`src/rtl/regfile_write_arbiter.sv`:
```
// regfile_write_arbiter
// Owns the single write port of the register bank. It shares the port between
// NUM_REQ writeback requesters using valid/ready handshakes. It also runs a
// zero-fill sweep over every register after reset and whenever clear_start
// is pulsed.
// Build option: define REGARB_FIXED_PRIO_EN to replace round-robin with fixed
// priority, where the lowest index wins and no rotation pointer exists.
module regfile_write_arbiter #(
    parameter int NUM_REQ = 3,
    parameter int DATA_W  = 32,
    parameter int ADDR_W  = 5
) (
    input  logic                      clk,
    input  logic                      reset,
    input  logic [NUM_REQ-1:0]        req_valid,
    input  logic [NUM_REQ*ADDR_W-1:0] req_addr,
    input  logic [NUM_REQ*DATA_W-1:0] req_data,
    output logic [NUM_REQ-1:0]        req_ready,
    input  logic                      clear_start,
    output logic                      clear_busy,
    output logic                      wr_en,
    output logic [ADDR_W-1:0]         wr_addr,
    output logic [DATA_W-1:0]         wr_data
);

    localparam int IDX_W = (NUM_REQ > 1) ? $clog2(NUM_REQ) : 1;
    localparam logic [ADDR_W-1:0] LAST_ADDR = '1;

    typedef enum logic {
        CLEAR,
        RUN
    } state_t;

    state_t             state;
    state_t             next_state;
    logic [ADDR_W-1:0]  clr_cnt;
    logic [NUM_REQ-1:0] grant;
    logic [IDX_W-1:0]   grant_idx;
    logic               grant_any;
    logic               accept;
    logic [ADDR_W-1:0]  sel_addr;
    logic [DATA_W-1:0]  sel_data;

`ifdef REGARB_FIXED_PRIO_EN
    // Pick the lowest-index valid requester
    always_comb begin
        grant     = '0;
        grant_idx = '0;
        grant_any = 1'b0;
        for (int k = 0; k < NUM_REQ; k++) begin
            if (!grant_any && req_valid[k]) begin
                grant[k]  = 1'b1;
                grant_idx = IDX_W'(k);
                grant_any = 1'b1;
            end
        end
    end
`else
    logic [IDX_W-1:0] rr_ptr;
    int               scan_idx;

    // Pick the first valid requester at or after rr_ptr, wrapping around
    always_comb begin
        grant     = '0;
        grant_idx = '0;
        grant_any = 1'b0;
        scan_idx  = 0;
        for (int k = 0; k < NUM_REQ; k++) begin
            scan_idx = int'(rr_ptr) + k;
            if (scan_idx >= NUM_REQ) begin
                scan_idx = scan_idx - NUM_REQ;
            end
            if (!grant_any && req_valid[IDX_W'(scan_idx)]) begin
                grant[IDX_W'(scan_idx)] = 1'b1;
                grant_idx = IDX_W'(scan_idx);
                grant_any = 1'b1;
            end
        end
    end

    // After each accept, move the rotation pointer to the slot just past the winner
    always_ff @(posedge clk or posedge reset) begin
        if (reset) begin
            rr_ptr <= '0;
        end else if (accept) begin
            rr_ptr <= (grant_idx == IDX_W'(NUM_REQ - 1)) ? '0 : grant_idx + 1'b1;
        end
    end
`endif

    // A grant counts only in RUN, and only when no clear is being requested.
    // A clear request takes priority over a pending write.
    assign accept   = (state == RUN) && !clear_start && grant_any;
    assign sel_addr = req_addr[grant_idx*ADDR_W +: ADDR_W];
    assign sel_data = req_data[grant_idx*DATA_W +: DATA_W];

    // State register
    always_ff @(posedge clk or posedge reset) begin
        if (reset) begin
            state <= CLEAR;
        end else begin
            state <= next_state;
        end
    end

    // Leave the sweep when the last address is written; re-enter it on clear_start
    always_comb begin
        next_state = state;
        case (state)
            CLEAR:   if (!clear_start && clr_cnt == LAST_ADDR) next_state = RUN;
            RUN:     if (clear_start) next_state = CLEAR;
            default: next_state = CLEAR;
        endcase
    end

    // Handshake and status outputs follow the current state
    always_comb begin
        req_ready  = accept ? grant : '0;
        clear_busy = (state == CLEAR);
    end

    // Register the write-port command: either a sweep write or the accepted
    // requester. Accepted writes to $0 keep wr_en low.
    always_ff @(posedge clk or posedge reset) begin
        if (reset) begin
            clr_cnt <= '0;
            wr_en   <= 1'b0;
            wr_addr <= '0;
            wr_data <= '0;
        end else begin
            case (state)
                CLEAR: begin
                    wr_en   <= 1'b1;
                    wr_data <= '0;
                    if (clear_start) begin
                        wr_addr <= '0;
                        clr_cnt <= ADDR_W'(1);
                    end else begin
                        wr_addr <= clr_cnt;
                        clr_cnt <= clr_cnt + 1'b1;
                    end
                end
                default: begin
                    if (clear_start) begin
                        wr_en   <= 1'b0;
                        clr_cnt <= '0;
                    end else if (accept) begin
                        wr_en   <= (sel_addr != '0);
                        wr_addr <= sel_addr;
                        wr_data <= sel_data;
                    end else begin
                        wr_en <= 1'b0;
                    end
                end
            endcase
        end
    end

endmodule

```
`config.mk`:
```
export PLATFORM = ihp-sg13g2
export DESIGN_NAME = regfile_write_arbiter
export DESIGN_NICKNAME = d
export VERILOG_FILES = /design/src/rtl/regfile_write_arbiter.sv
export SDC_FILE = /design/constraint.sdc
export NUM_CORES = 1
export LEC_CHECK = 0
export BUFFER_PORTS_ARGS = -buffer_cell sg13g2_buf_4
export CORE_UTILIZATION = 43
export CTS_BUF_LIST = sg13g2_buf_16
export DETAILED_ROUTE_END_ITERATION = 8
export PLACE_DENSITY_LB_ADDON = 0.1
export SYNTH_ARGS = -nofsm -noshare
export SYNTH_HDL_FRONTEND = slang
export SYNTH_SLANG_ARGS = --single-unit
```
`constraint.sdc`:
```
create_clock -name clk -period 1.2 [get_ports clk]
set_clock_uncertainty 0.05 [all_clocks]
set_input_delay 0.24 -clock clk [delete_from_list [all_inputs] [get_ports clk]]
set_output_delay 0.24 -clock clk [all_outputs]
set_load 0.01 [all_outputs]
```
Yosys cells after proc, flatten, opt, wreduce, memory -nomap -nowiden
Cells that the tools add are included.
- latch bits: 0
- register bits: 46
- ROM bits: 0
- memory bits (writable): 0
- word-level logic and storage cells: 89
- input port bits: 117
- memories: 0
- multiplexer cells: 44
- shift-type cells: 2
- bitwise gates (word level): 3
- equal/unequal tests: 4
- add/subtract/negate cells: 7
- $lt $le $gt $ge: 9
- multipliers: 1
- div/mod/pow operators: 0
- reductions and logical operators: 13
- operators with widths (operator ; count):
    $mux W32 ; 3
    $shiftx A96 B8 Y32 ; 1
    $mux W5 ; 6
    $mux W1 ; 17
    $shiftx A15 B6 Y5 ; 1
    $mux W2 ; 7
    $lt A2 B4 Y1 const B ; 3
    $mux W3 ; 4
    $logic_and A1 B1 Y1 ; 8
    $bmux W1 S2 ; 3
    $demux W1 S2 ; 3
    $ge A2 B1 Y1 const B ; 3
    $ge A3 B2 Y1 const B ; 2
    $or A3 B3 Y3 ; 2
    $sub A2 B2 Y2 const B ; 3
    $add A5 B1 Y5 const B ; 1
    $eq A5 B5 Y1 const B ; 1
    $mul A2 B3 Y5 const B ; 1
    $reduce_bool A5 Y1 ; 1
    $add A2 B1 Y3 const B ; 1
    $add A2 B2 Y3 const B ; 1
    $logic_not A1 Y1 ; 3
    $add A2 B1 Y2 const B ; 1
    $eq A2 B2 Y1 const B ; 1
    other kinds (6) ; 6

Depth between registers and ports, before layout
Gate-level depths: netlist (run 1).
- word-level depth: 18
- depth in mapped cells: 8
- depth with buffers taken out: 6

Worst setup path after synthesis (run 1)
No wires, ideal clock.
- kind: reg-to-reg
- from: register rr_ptr[0]
- to: register wr_data[10]
- setup time: 0.123 ns
- cell stages (with the launch flop): 8
- clock period less this slack: 1.134 ns
- path slack: 0.066 ns
- arrival time: 0.961 ns
- cells stage by stage: dfrbpq_1 > nand3b_1 > nand3_1 > and2_2 > buf_8 > or2_1 > o21ai_1 > o21ai_1
- cells in the longest elaborated chain, start to end: 16
- elaborated cells on any way between the ends: 37
- RTL lines (item ; RTL line ; RTL):
    from (decl) ; 59 ; logic [IDX_W-1:0] rr_ptr;
    from (signal assigned) ; 86 ; rr_ptr <= (grant_idx == IDX_W'(NUM_REQ - 1)) ? '0 : grant_idx + 1'b1;
    parallel branches: the longest is 16 deep, another holds $add A2 B1 Y3 ; -- ;
    to (signal assigned) ; 150 ; wr_data <= sel_data;
    to (decl) ; 23 ; output logic [DATA_W-1:0] wr_data
Several ways; the timed one is not identified. The select of a mux whose other input is x is not followed.
A chain may end at the register's enable or synchronous reset.

Final worst setup path (run 1)
- from: register rr_ptr[0]
- to: output req_ready[1]
- cells in the longest elaborated chain, start to end: 14
- elaborated cells on any way between the ends: 49
- RTL lines (item ; RTL line ; RTL):
    parallel branches: the longest is 13 deep, another holds $lt A2 B4 Y1 ; -- ;
    $mux W3 (*) ; 118 ; req_ready = accept ? grant : '0;
    to (decl) ; 18 ; output logic [NUM_REQ-1:0] req_ready,
Mark *: on every way between the ends. The select of a mux whose other input is x is not followed.

==> results of run 1 <==
-- metal layers --
| layer | track usage (%) | wire length, um | vias to the layer above |
|---|---|---|---|
| Metal1 | - | - | 1548 |
| Metal2 | 24.5 | 7710 | 1309 |
| Metal3 | 15.1 | 6090 | 60 |
| Metal4 | 0 | 330 | 0 |
| Metal5 | 0 | 0 | - |
-- cell type report --
class	instances	area [sq um]	area share, %
repair buffers	220	2990	37.5
tie cells	1	7.26	0.0912
inverters	19	105	1.32
flip-flops and latches	46	2260	28.4
clock inverters	2	10.9	0.137
clock buffers	9	408	5.13
multi-input cells	233	2180	27.4
-- power breakdown --
| group | switching, mW | total [mW] | internal [mW] |
|---|---|---|---|
| registers | 0.0124 | 2.11 | 2.10 |
| logic | 0.220 | 0.555 | 0.335 |
| clock network | 0.457 | 1.55 | 1.09 |
| total | 0.690 | 4.22 | 3.53 |
-- worst max-delay path, delay by kind of cell (launching register included) --
family,cells,cell delay [ns]
AO/OA/AOI/OAI,1,0.11
buffers and inverters,2,0.20
flip-flops,1,0.21
AND/OR/NAND/NOR,3,0.27
-- repair_timing --
item / CTS / global route
endpoints found under the setup margin: 33 / 40
resized for setup: 4 / 11
pin swaps: 3 / 21
setup buffers: 4 / 5
-- state kept, by name (all words and copies together), names as in the netlist --
register / count
rr_ptr: 2
wr_en: 1
state: 1
wr_addr: 5
wr_data: 32
clr_cnt: 5
-- final timing paths --
path / depth (start not counted) / end / slack [ns]
worst max register to register: 8 / wr_data[26] / -0.03
min in group asynchronous: 2 / wr_data[23] / 0.28
worst min register to register: 2 / wr_addr[3] / 0.23
max in group asynchronous: 3 / wr_data[30] / 0.52
worst min-delay path: 2 / wr_addr[3] / 0.23
worst max-delay path: 6 / req_ready[1] / -0.05
-- Yosys cell counts, drive strengths merged --
master	n
dfrbpq	46
nand2b	7
nand4	1
and2	2
xnor2	3
tielo	1
nand3	4
a22oi	2
buf	22
nor4	1
a21oi	12
nor2	15
nor2b	4
and4	1
or2	32
a221oi	9
xor2	1
nand2	37
a21o	3
o21ai	97
nand3b	1
inv	19
and3	1
-- logic make-up after synthesis --
family                 after synthesis  synth area share, %
AND/OR/NAND/NOR                    106                 18.7
buffers and inverters               41                 9.16
XOR/XNOR                             4                 1.20
other                                1                0.150
flip-flops                          46                 46.4
AO/OA/AOI/OAI                      123                 24.4
==> results.sh, run 1 <==
export IMPL_whs_ns=0.232
export IMPL_gp_congestion=0.576
export IMPL_fin_area_sq_um=7960
export IMPL_ir_worst_vdd_uv=6840
export IMPL_syn_to_final_growth_pct=64.0
export IMPL_rsz0062_at_grt="yes"
export IMPL_wirelength_um=14100
export IMPL_crit_chain="nor2b_1 > o21ai_1 > nand3_1 > buf_2 > nor2_2 > buf_8"
export IMPL_drv_slew=0
export IMPL_worst_pin_slew_ns=0.227
export IMPL_hold_class="reg2reg"
export IMPL_cts_sinks=46
export IMPL_clk_latency_ns=0.16
export IMPL_nWellTaps=0
export IMPL_numCtsBuffers=9
export IMPL_cap_violations=0
export IMPL_core_area_sq_um=10800
export IMPL_yosys_area_top_type="dfrbpq_1"
export IMPL_grt_pass1_wl_um=21300
export IMPL_setup_total_negative_slack_ns=-0.0884
export IMPL_r2r_start="rr_ptr[0]"
export IMPL_drtAntennaViolNets=0
export IMPL_drt_iter0_markers=179
export IMPL_netlist_instances=321
export IMPL_portBuffers=157
export IMPL_routedWlPerCell_um=26.6
export IMPL_grt_usage_pct=9.63
export IMPL_dp_slack_ns=-0.132
export IMPL_worstSetupPathType="reg2out"
export IMPL_ys_warn_count=1
export IMPL_htreeDepth=3
export IMPL_cts_tree="built"
export IMPL_leakage_nw=255
export IMPL_critPathMaxStageDelay_ns=0.21
export IMPL_slew_headroom_pct=91.0
export IMPL_grt_overflow=0
export IMPL_start_kind="flip-flop"
export IMPL_syn_nets=438
export IMPL_clkTransAtPathRegs_ns=0.02
export IMPL_yosys_area_top_type_share_pct=46.4
export IMPL_syn_area_sq_um=4850
export IMPL_ios=159
export IMPL_p_per_area_nw_per_um2=530
export IMPL_cp_required_ns=0.91
export IMPL_drc=0
export IMPL_fill_cells=501
export IMPL_drv_fanout=0
export IMPL_hp_start="wr_addr[3]"
export IMPL_drive_gt1_share_pct=40.0
export IMPL_synth_area_leaders="dfrbpq_1, o21ai_1, or2_1"
export IMPL_ys_types=31
export IMPL_worstPathArrival_ns=0.96
export IMPL_final_cell_mix="buf_4, o21ai_1, dfrbpq_1, nand2_1, buf_1"
export IMPL_clk_path_buf_depth=2
export IMPL_final_common_cell="buf_4"
export IMPL_fin_crit_sh_pct=104
export IMPL_fmax_mhz=803
export IMPL_power_mw=4.22
export IMPL_post_dp_cell_area_sq_um=7410
export IMPL_antenna_found_initial=0
export IMPL_grt_pass1_vias=3103
export IMPL_avgSynthCellArea_sq_um=15.1
export IMPL_fin_ws_ns=-0.0458
export IMPL_diodes=0
export IMPL_num_vias=2917
export IMPL_fin_util_pct=73.9
export IMPL_dp_cells=510
export IMPL_violations="setup timing"
export IMPL_yosysSeqAreaShare_pct=46.4
export IMPL_nNetsFinal=647
export IMPL_status="finished, violations left"
export IMPL_die_area_sq_um=19900
export IMPL_vias_per_cell=5.50
export IMPL_setup_viol=3
export IMPL_hold_buffers=0
export IMPL_die_w_um=141
export IMPL_first_pass_iters=4
export IMPL_synth_seq_cells=46
export IMPL_dp_hpwl_um=11900
export IMPL_rows=27
export IMPL_clockRootBuffer="buf_16"
export IMPL_initial_core_util_pct=45.0
export IMPL_end_kind="primary output"
export IMPL_critical_path_startpoint="rr_ptr[0]"
export IMPL_final_cells=530
export IMPL_finalHoldViolCount=0
export IMPL_cp_max_fo=6
export IMPL_grt_max_degree=9
export IMPL_period_minus_slack_ns=1.25
export IMPL_die_h_um=141
export IMPL_cpMaxStageDelayCell="dfrbpq_2"
No activity file was read; power rests on OpenSTA's default activity.
==> run 2, diff against run 1 <==
Settings changed: ABC_AREA from default to 1.
==> run 2 against run 1 <==
The flow still finishes with violations (setup timing). Final cell count increased by 21%. Hold slack got worse by 0.0045 ns. Total power increased by 21%. Highest routed layer is now Metal5. First-iteration DRC count increased by 6.7%. Non-clock buffer count increased by 38. Maximum frequency decreased by 18%. Critical path depth increased by 6. Global-route usage increased by 0.82 points. Final area increased by 12%. Sequential power about the same. Wire length increased by 11%. Synthesized cell count increased by 19%.
==> results.sh, run 2 <==
export IMPL_start_kind="flip-flop"
export IMPL_grt_pass1_vias=3397
export IMPL_violations="setup timing"
export IMPL_end_kind="primary output"
export IMPL_cpMaxStageDelayCell="dfrbpq_2"
export IMPL_ios=159
export IMPL_reg_top3="wr_data x32, clr_cnt x5, wr_addr x5"
export IMPL_metal2_length_um=8380
export IMPL_drv_slew=0
export IMPL_p_clk_share_pct=31.5
export IMPL_clkTransAtPathRegs_ns=0.02
export IMPL_dominantRegCellSynth="dfrbpq_1"
export IMPL_syn_nets=500
export IMPL_path_depth=12
export IMPL_critPathBufInv=4
export IMPL_nNetsFinal=752
export IMPL_ys_types=19
export IMPL_wirelength_um=15700
export IMPL_drtAntennaViolNets=0
export IMPL_netlist_instances=383
export IMPL_rsz0062_at_grt="yes"
export IMPL_initial_core_util_pct=44.1
export IMPL_use_metal2_pct=26.4
export IMPL_worst_pin_slew_ns=0.187
export IMPL_cp_max_fo=5
export IMPL_rows=28
export IMPL_min_path_cells=3
export IMPL_synth_common_cells="nand2b_1, nand2_1, nor2_1"
export IMPL_fmax_mhz=657
export IMPL_avgSynthCellArea_sq_um=13.1
export IMPL_cts_sinks=46
export IMPL_regArea_sq_um=2260
export IMPL_leakage_nw=245
export IMPL_portBuffers=157
export IMPL_finalHoldViolCount=0
export IMPL_fill_cells=497
export IMPL_diodes=0
export IMPL_setup_viol=42
export IMPL_grtUsagemetal3_pct=16.0
export IMPL_die_h_um=143
export IMPL_drive_gt1_share_pct=40.0
export IMPL_final_common_cell="buf_4"
export IMPL_nWellTaps=0
export IMPL_yosysMostFrequentCell="nand2b_1"
export IMPL_synth_area_leaders="dfrbpq_1, nand2b_1, nand2_1"
export IMPL_clockRootBuffer="buf_16"
export IMPL_switching_share_pct=22.0
export IMPL_pwr_share_comb_pct=27.0
export IMPL_htreeDepth=3
export IMPL_dr_wl_metal3_um=6820
export IMPL_slew_headroom_pct=92.5
export IMPL_fin_ws_ns=-0.322
export IMPL_grt_busiest_layer="Metal2"
export IMPL_yosysSeqAreaShare_pct=44.9
export IMPL_wl_metal4_um=530
export IMPL_synth_seq_cells=46
export IMPL_gp_congestion=0.584
export IMPL_antenna_found_initial=0
export IMPL_final_cell_mix="buf_4, nand2b_1, nand2_1, buf_1, dfrbpq_1"
export IMPL_fin_util_pct=78.4
export IMPL_cpLargestDelayFamily="simple AND/OR/NAND/NOR gates"
export IMPL_r2r_cells=13
export IMPL_first_pass_iters=4
export IMPL_ir_worst_vdd_uv=11700
export IMPL_grt_overflow=0
export IMPL_grt_max_degree=9
export IMPL_grt_pass1_wl_um=23300
export IMPL_hold_buffers=0
export IMPL_worstSetupPathType="reg2out"
export IMPL_multi_input_area_sq_um=2620
export IMPL_cts_tree="built"
export IMPL_worstPathArrival_ns=1.23
export IMPL_ys_warn_count=1
export IMPL_clk_latency_ns=0.16
export IMPL_grt_usage_pct=10.5
export IMPL_die_area_sq_um=20500
export IMPL_drc=0
export IMPL_routedWlPerCell_um=24.6
export IMPL_status="finished, violations left"
export IMPL_period_minus_slack_ns=1.52
export IMPL_dp_slack_ns=-0.395
export IMPL_die_w_um=143
export IMPL_power_frac_seq_pct=41.6
export IMPL_yosys_area_top_type="dfrbpq_1"
export IMPL_largest_reg_flops=32
export IMPL_p_per_area_nw_per_um2=570
export IMPL_numCtsBuffers=9
export IMPL_clk_path_buf_depth=2
export IMPL_vias_per_cell=5.19
export IMPL_drt_iter0_markers=191
export IMPL_core_area_sq_um=11400
export IMPL_crit_top_cell="nor2_2"
export IMPL_use_metal4_pct=0.707
export IMPL_hold_class="in2reg"
export IMPL_yosys_area_top_type_share_pct=44.9
export IMPL_num_vias=3319
export IMPL_cap_violations=0
export IMPL_dp_hpwl_um=12700
export IMPL_p_int_mw=3.97
export IMPL_drv_fanout=0
export IMPL_fin_crit_sh_pct=127
export IMPL_switchingPower_mw=1.12
export IMPL_crit_chain="buf_1 > nor2_2 > nand2_2 > nand3_1 > buf_1 > nor3_2 > nor2_2 > nand2_2 > nor2_2 > inv_4 > nor2_2 > buf_8"
export IMPL_syn_to_final_growth_pct=77.7
export IMPL_syn_area_sq_um=5020
export IMPL_critPathMaxStageDelay_ns=0.20
export IMPL_cp_required_ns=0.91
export IMPL_largest_register="wr_data"
[run 2: cell count changes in the layout (fill, tap and decap cells not counted), sizes merged, moves of 7 or more]
cell	previous run	this run
buf	229	267
or2	32	0
nand2	37	60
nor3	0	7
nor2	15	58
nand2b	7	66
inv	21	32
nand3	4	39
o21ai	97	40
a221oi	9	0
[run 2: final timing paths]
kind                         startpoint      endpoint  slack, ns
min reg2reg                  wr_data[6]    wr_data[6]       0.24
max reg2reg                   rr_ptr[1]   wr_data[17]      -0.30
max in group asynchronous         reset   wr_data[24]       0.54
min in group asynchronous         reset    wr_data[4]       0.44
min                        req_data[25]   wr_data[25]       0.23
max                           rr_ptr[0]  req_ready[0]      -0.32
[run 2: final cells by class]
| cell class | count | share of cell area [%] |
|---|---|---|
| repair buffers | 258 | 38.6 |
| flip-flops and latches | 46 | 25.3 |
| multi-input cells | 294 | 29.4 |
| clock buffers | 9 | 4.57 |
| clock inverters | 7 | 0.427 |
| tie cells | 1 | 0.0813 |
| inverters | 25 | 1.63 |
[run 2: worst min-delay path: stages]
cell,delay [ns]
buf_4,0.06
nor2_2,0.05
o21ai_1,0.06
[run 2: cells by family after synthesis]
logic type	count (synthesis)	synth area share (%)
and+or+nand+nor	233	38.1
AOI/OAI and AO/OA	60	11.1
DFF	46	44.9
buffers and inverters	42	5.46
xor gates and xnor gates	1	0.289
other	1	0.145
[run 2: power by group through the flow]
stage               combinational [mW]  clock, mW  sequential (mW)
floorplan                        0.548          0             2.13
finish                            1.37       1.60             2.11
CTS                               1.25       1.63             2.11
detailed placement                1.16          0             2.13
global route                      1.48       1.69             2.12
global placement                  1.14          0             2.13
[run 2: per-stage QoR]
| stage | hold slack, ns | instances | cell area (sq um) | power [mW] | setup TNS, ns |
|---|---|---|---|---|---|
| finish | 0.227 | 640 | 8930 | 5.09 | -10.23 |
| global route | 0.220 | 640 | 8930 | 5.29 | -14.78 |
| CTS | 0.219 | 632 | 8710 | 4.99 | -9.55 |
| detailed placement | 0.232 | 604 | 8040 | 3.29 | -12.96 |
| global placement | 0.228 | 604 | 8040 | 3.26 | -9.48 |
| floorplan | 0.230 | 383 | 5100 | 2.68 | -5.78 |
[run 2: routing by layer]
layer	share of wire [%]	vias up
Metal1	-	1785
Metal4	3.4	4
Metal2	53	1449
Metal5	0.0064	-
Metal3	43	81
[run 2: repair_timing]
action | 4_1_cts | 5_1_grt
resized for setup | 32 | 31
setup buffers | 12 | 10
pin swaps | 12 | 20
hold endpoints to repair | 0 | 0
setup endpoints to repair | 42 | 42
cloned | 0 | 0
==> run 3, diff against run 2 <==
Settings changed: MAX_ROUTING_LAYER from default to Metal4.
==> run 3 against run 2 <==
The flow still finishes with violations (setup timing). Clock power hardly changed. Register-to-register slack hardly changed. Utilization is 0.94 points lower. Critical path type unchanged. Largest cell class unchanged. Largest power group unchanged. Highest routed layer is now Metal4.
==> results.sh, run 3 (same netlist as run 2, synthesis figures left out) <==
export IMPL_status="finished, violations left"
export IMPL_violations="setup timing"
export IMPL_diodes=0
export IMPL_rsz0062_at_grt="yes"
export IMPL_grt_pass1_vias=3407
export IMPL_wirelength_um=15800
export IMPL_start_kind="flip-flop"
export IMPL_portBuffers=157
export IMPL_drtAntennaViolNets=0
export IMPL_clkTransAtPathRegs_ns=0.02
export IMPL_first_pass_iters=4
export IMPL_cp_max_fo=5
export IMPL_htreeDepth=3
export IMPL_final_cell_mix="buf_4, nand2b_1, buf_1, nand2_1, dfrbpq_1"
export IMPL_cts_tree="built"
export IMPL_crit_chain="buf_1 > nand2_1 > nand2_2 > nor2b_2 > nor2_2 > nor3_2 > nor2_2 > nand2_2 > nor2_2 > inv_4 > nor2_2 > buf_8"
export IMPL_core_area_sq_um=11400
export IMPL_multi_input_area_sq_um=2620
export IMPL_ir_worst_vdd_uv=14400
export IMPL_final_common_cell="buf_4"
export IMPL_routedWlPerCell_um=24.8
export IMPL_worstPathArrival_ns=1.24
export IMPL_gp_congestion=0.734
export IMPL_numCtsBuffers=9
export IMPL_die_w_um=143
export IMPL_largest_register="wr_data"
export IMPL_cap_violations=0
export IMPL_antenna_found_initial=0
export IMPL_period_minus_slack_ns=1.53
export IMPL_drive_gt1_share_pct=39.5
export IMPL_largest_reg_flops=32
export IMPL_dp_cells=604
export IMPL_syn_to_final_growth_pct=75.6
export IMPL_grt_pass1_wl_um=23300
export IMPL_hold_class="in2reg"
export IMPL_grt_overflow=0
export IMPL_drv_fanout=0
export IMPL_cpMaxStageDelayCell="dfrbpq_2"
export IMPL_nNetsFinal=748
export IMPL_crit_top_cell="nor2_2"
export IMPL_die_area_sq_um=20500
export IMPL_end_kind="primary output"
export IMPL_nWellTaps=0
export IMPL_drv_slew=0
export IMPL_clk_path_buf_depth=2
export IMPL_grt_max_degree=9
export IMPL_p_per_area_nw_per_um2=572
export IMPL_num_vias=3308
export IMPL_cpLargestDelayFamily="simple AND/OR/NAND/NOR gates"
export IMPL_dp_hpwl_um=12700
export IMPL_fin_crit_sh_pct=127
export IMPL_fin_ws_ns=-0.327
export IMPL_worst_pin_slew_ns=0.198
export IMPL_ios=159
export IMPL_drt_iter0_markers=169
export IMPL_clk_latency_ns=0.16
export IMPL_cts_sinks=46
export IMPL_drc=0
export IMPL_fmax_mhz=655
export IMPL_worstSetupPathType="reg2out"
export IMPL_vias_per_cell=5.20
export IMPL_power_mw=5.04
export IMPL_setup_viol=42
export IMPL_die_h_um=143
export IMPL_initial_core_util_pct=44.1
export IMPL_grt_usage_pct=14.5
export IMPL_slew_headroom_pct=92.1
export IMPL_final_cells=636
export IMPL_fill_cells=498
export IMPL_regArea_sq_um=2260
export IMPL_finalHoldViolCount=0
export IMPL_critPathMaxStageDelay_ns=0.21
export IMPL_rows=28
export IMPL_reg_top3="wr_data x32, clr_cnt x5, wr_addr x5"
export IMPL_leakage_nw=250
export IMPL_clockRootBuffer="buf_16"
export IMPL_cp_required_ns=0.91
export IMPL_critPathBufInv=3
==> run 3: area by class of cell <==
type | instances | area share, %
tie | 1 | 0.0823
clock buffer | 9 | 4.63
clock inverter | 7 | 0.432
sequential | 46 | 25.6
multi-input combinational | 294 | 29.7
inverter | 25 | 1.67
timing repair buffer | 254 | 37.9
==> run 3: through the flow <==
step,utilization [%],hold WS (ns),setup WS [ns],TNS (ns),instance area (sq um)
after global placement,70.6,0.228,-0.275,-9.48,8040
after global routing,77.5,0.224,-0.444,-16.41,8820
final,77.5,0.229,-0.327,-11.20,8820
after detailed placement,70.6,0.232,-0.395,-12.96,8040
after floorplan,-,0.230,-0.157,-5.78,5100
after CTS,76.5,0.219,-0.301,-9.55,8710
==> run 3: tightest hold or removal path: stages <==
cell	delay, ns
buf_4	0.06
nor2_2	0.05
o21ai_1	0.06
==> run 3: routing by layer <==
layer	up-vias	track usage, %	wire [um]
Metal1	1771	-	-
Metal2	1460	26.4	8580
Metal3	77	15.9	6770
Metal4	0	0.707	441
Metal5	-	-	0
==> run 3: worst paths after layout <==
kind | cells past startpoint | slack (ns) | start | to
min in group asynchronous | 3 | 0.44 | reset | wr_data[12]
min reg2reg | 2 | 0.24 | wr_data[6] | wr_data[6]
min | 3 | 0.23 | req_data[31] | wr_data[31]
max in group asynchronous | 3 | 0.53 | reset | wr_data[24]
max | 12 | -0.33 | rr_ptr[0] | req_ready[0]
max reg2reg | 14 | -0.31 | rr_ptr[0] | wr_data[17]
==> run 3: power by group <==
| part | switching (mW) | total [mW] | internal (mW) |
|---|---|---|---|
| logic | 0.609 | 1.32 | 0.714 |
| registers | 0.0136 | 2.12 | 2.10 |
| clock network | 0.495 | 1.60 | 1.11 |
==> run 3: what timing repair did <==
action,CTS,global route
resized for setup,32,18
gates cloned,0,0
setup buffers,12,4
endpoints found under the setup margin,42,42
hold buffers,0,0
endpoints found under the hold margin,0,0
pin swaps,12,6
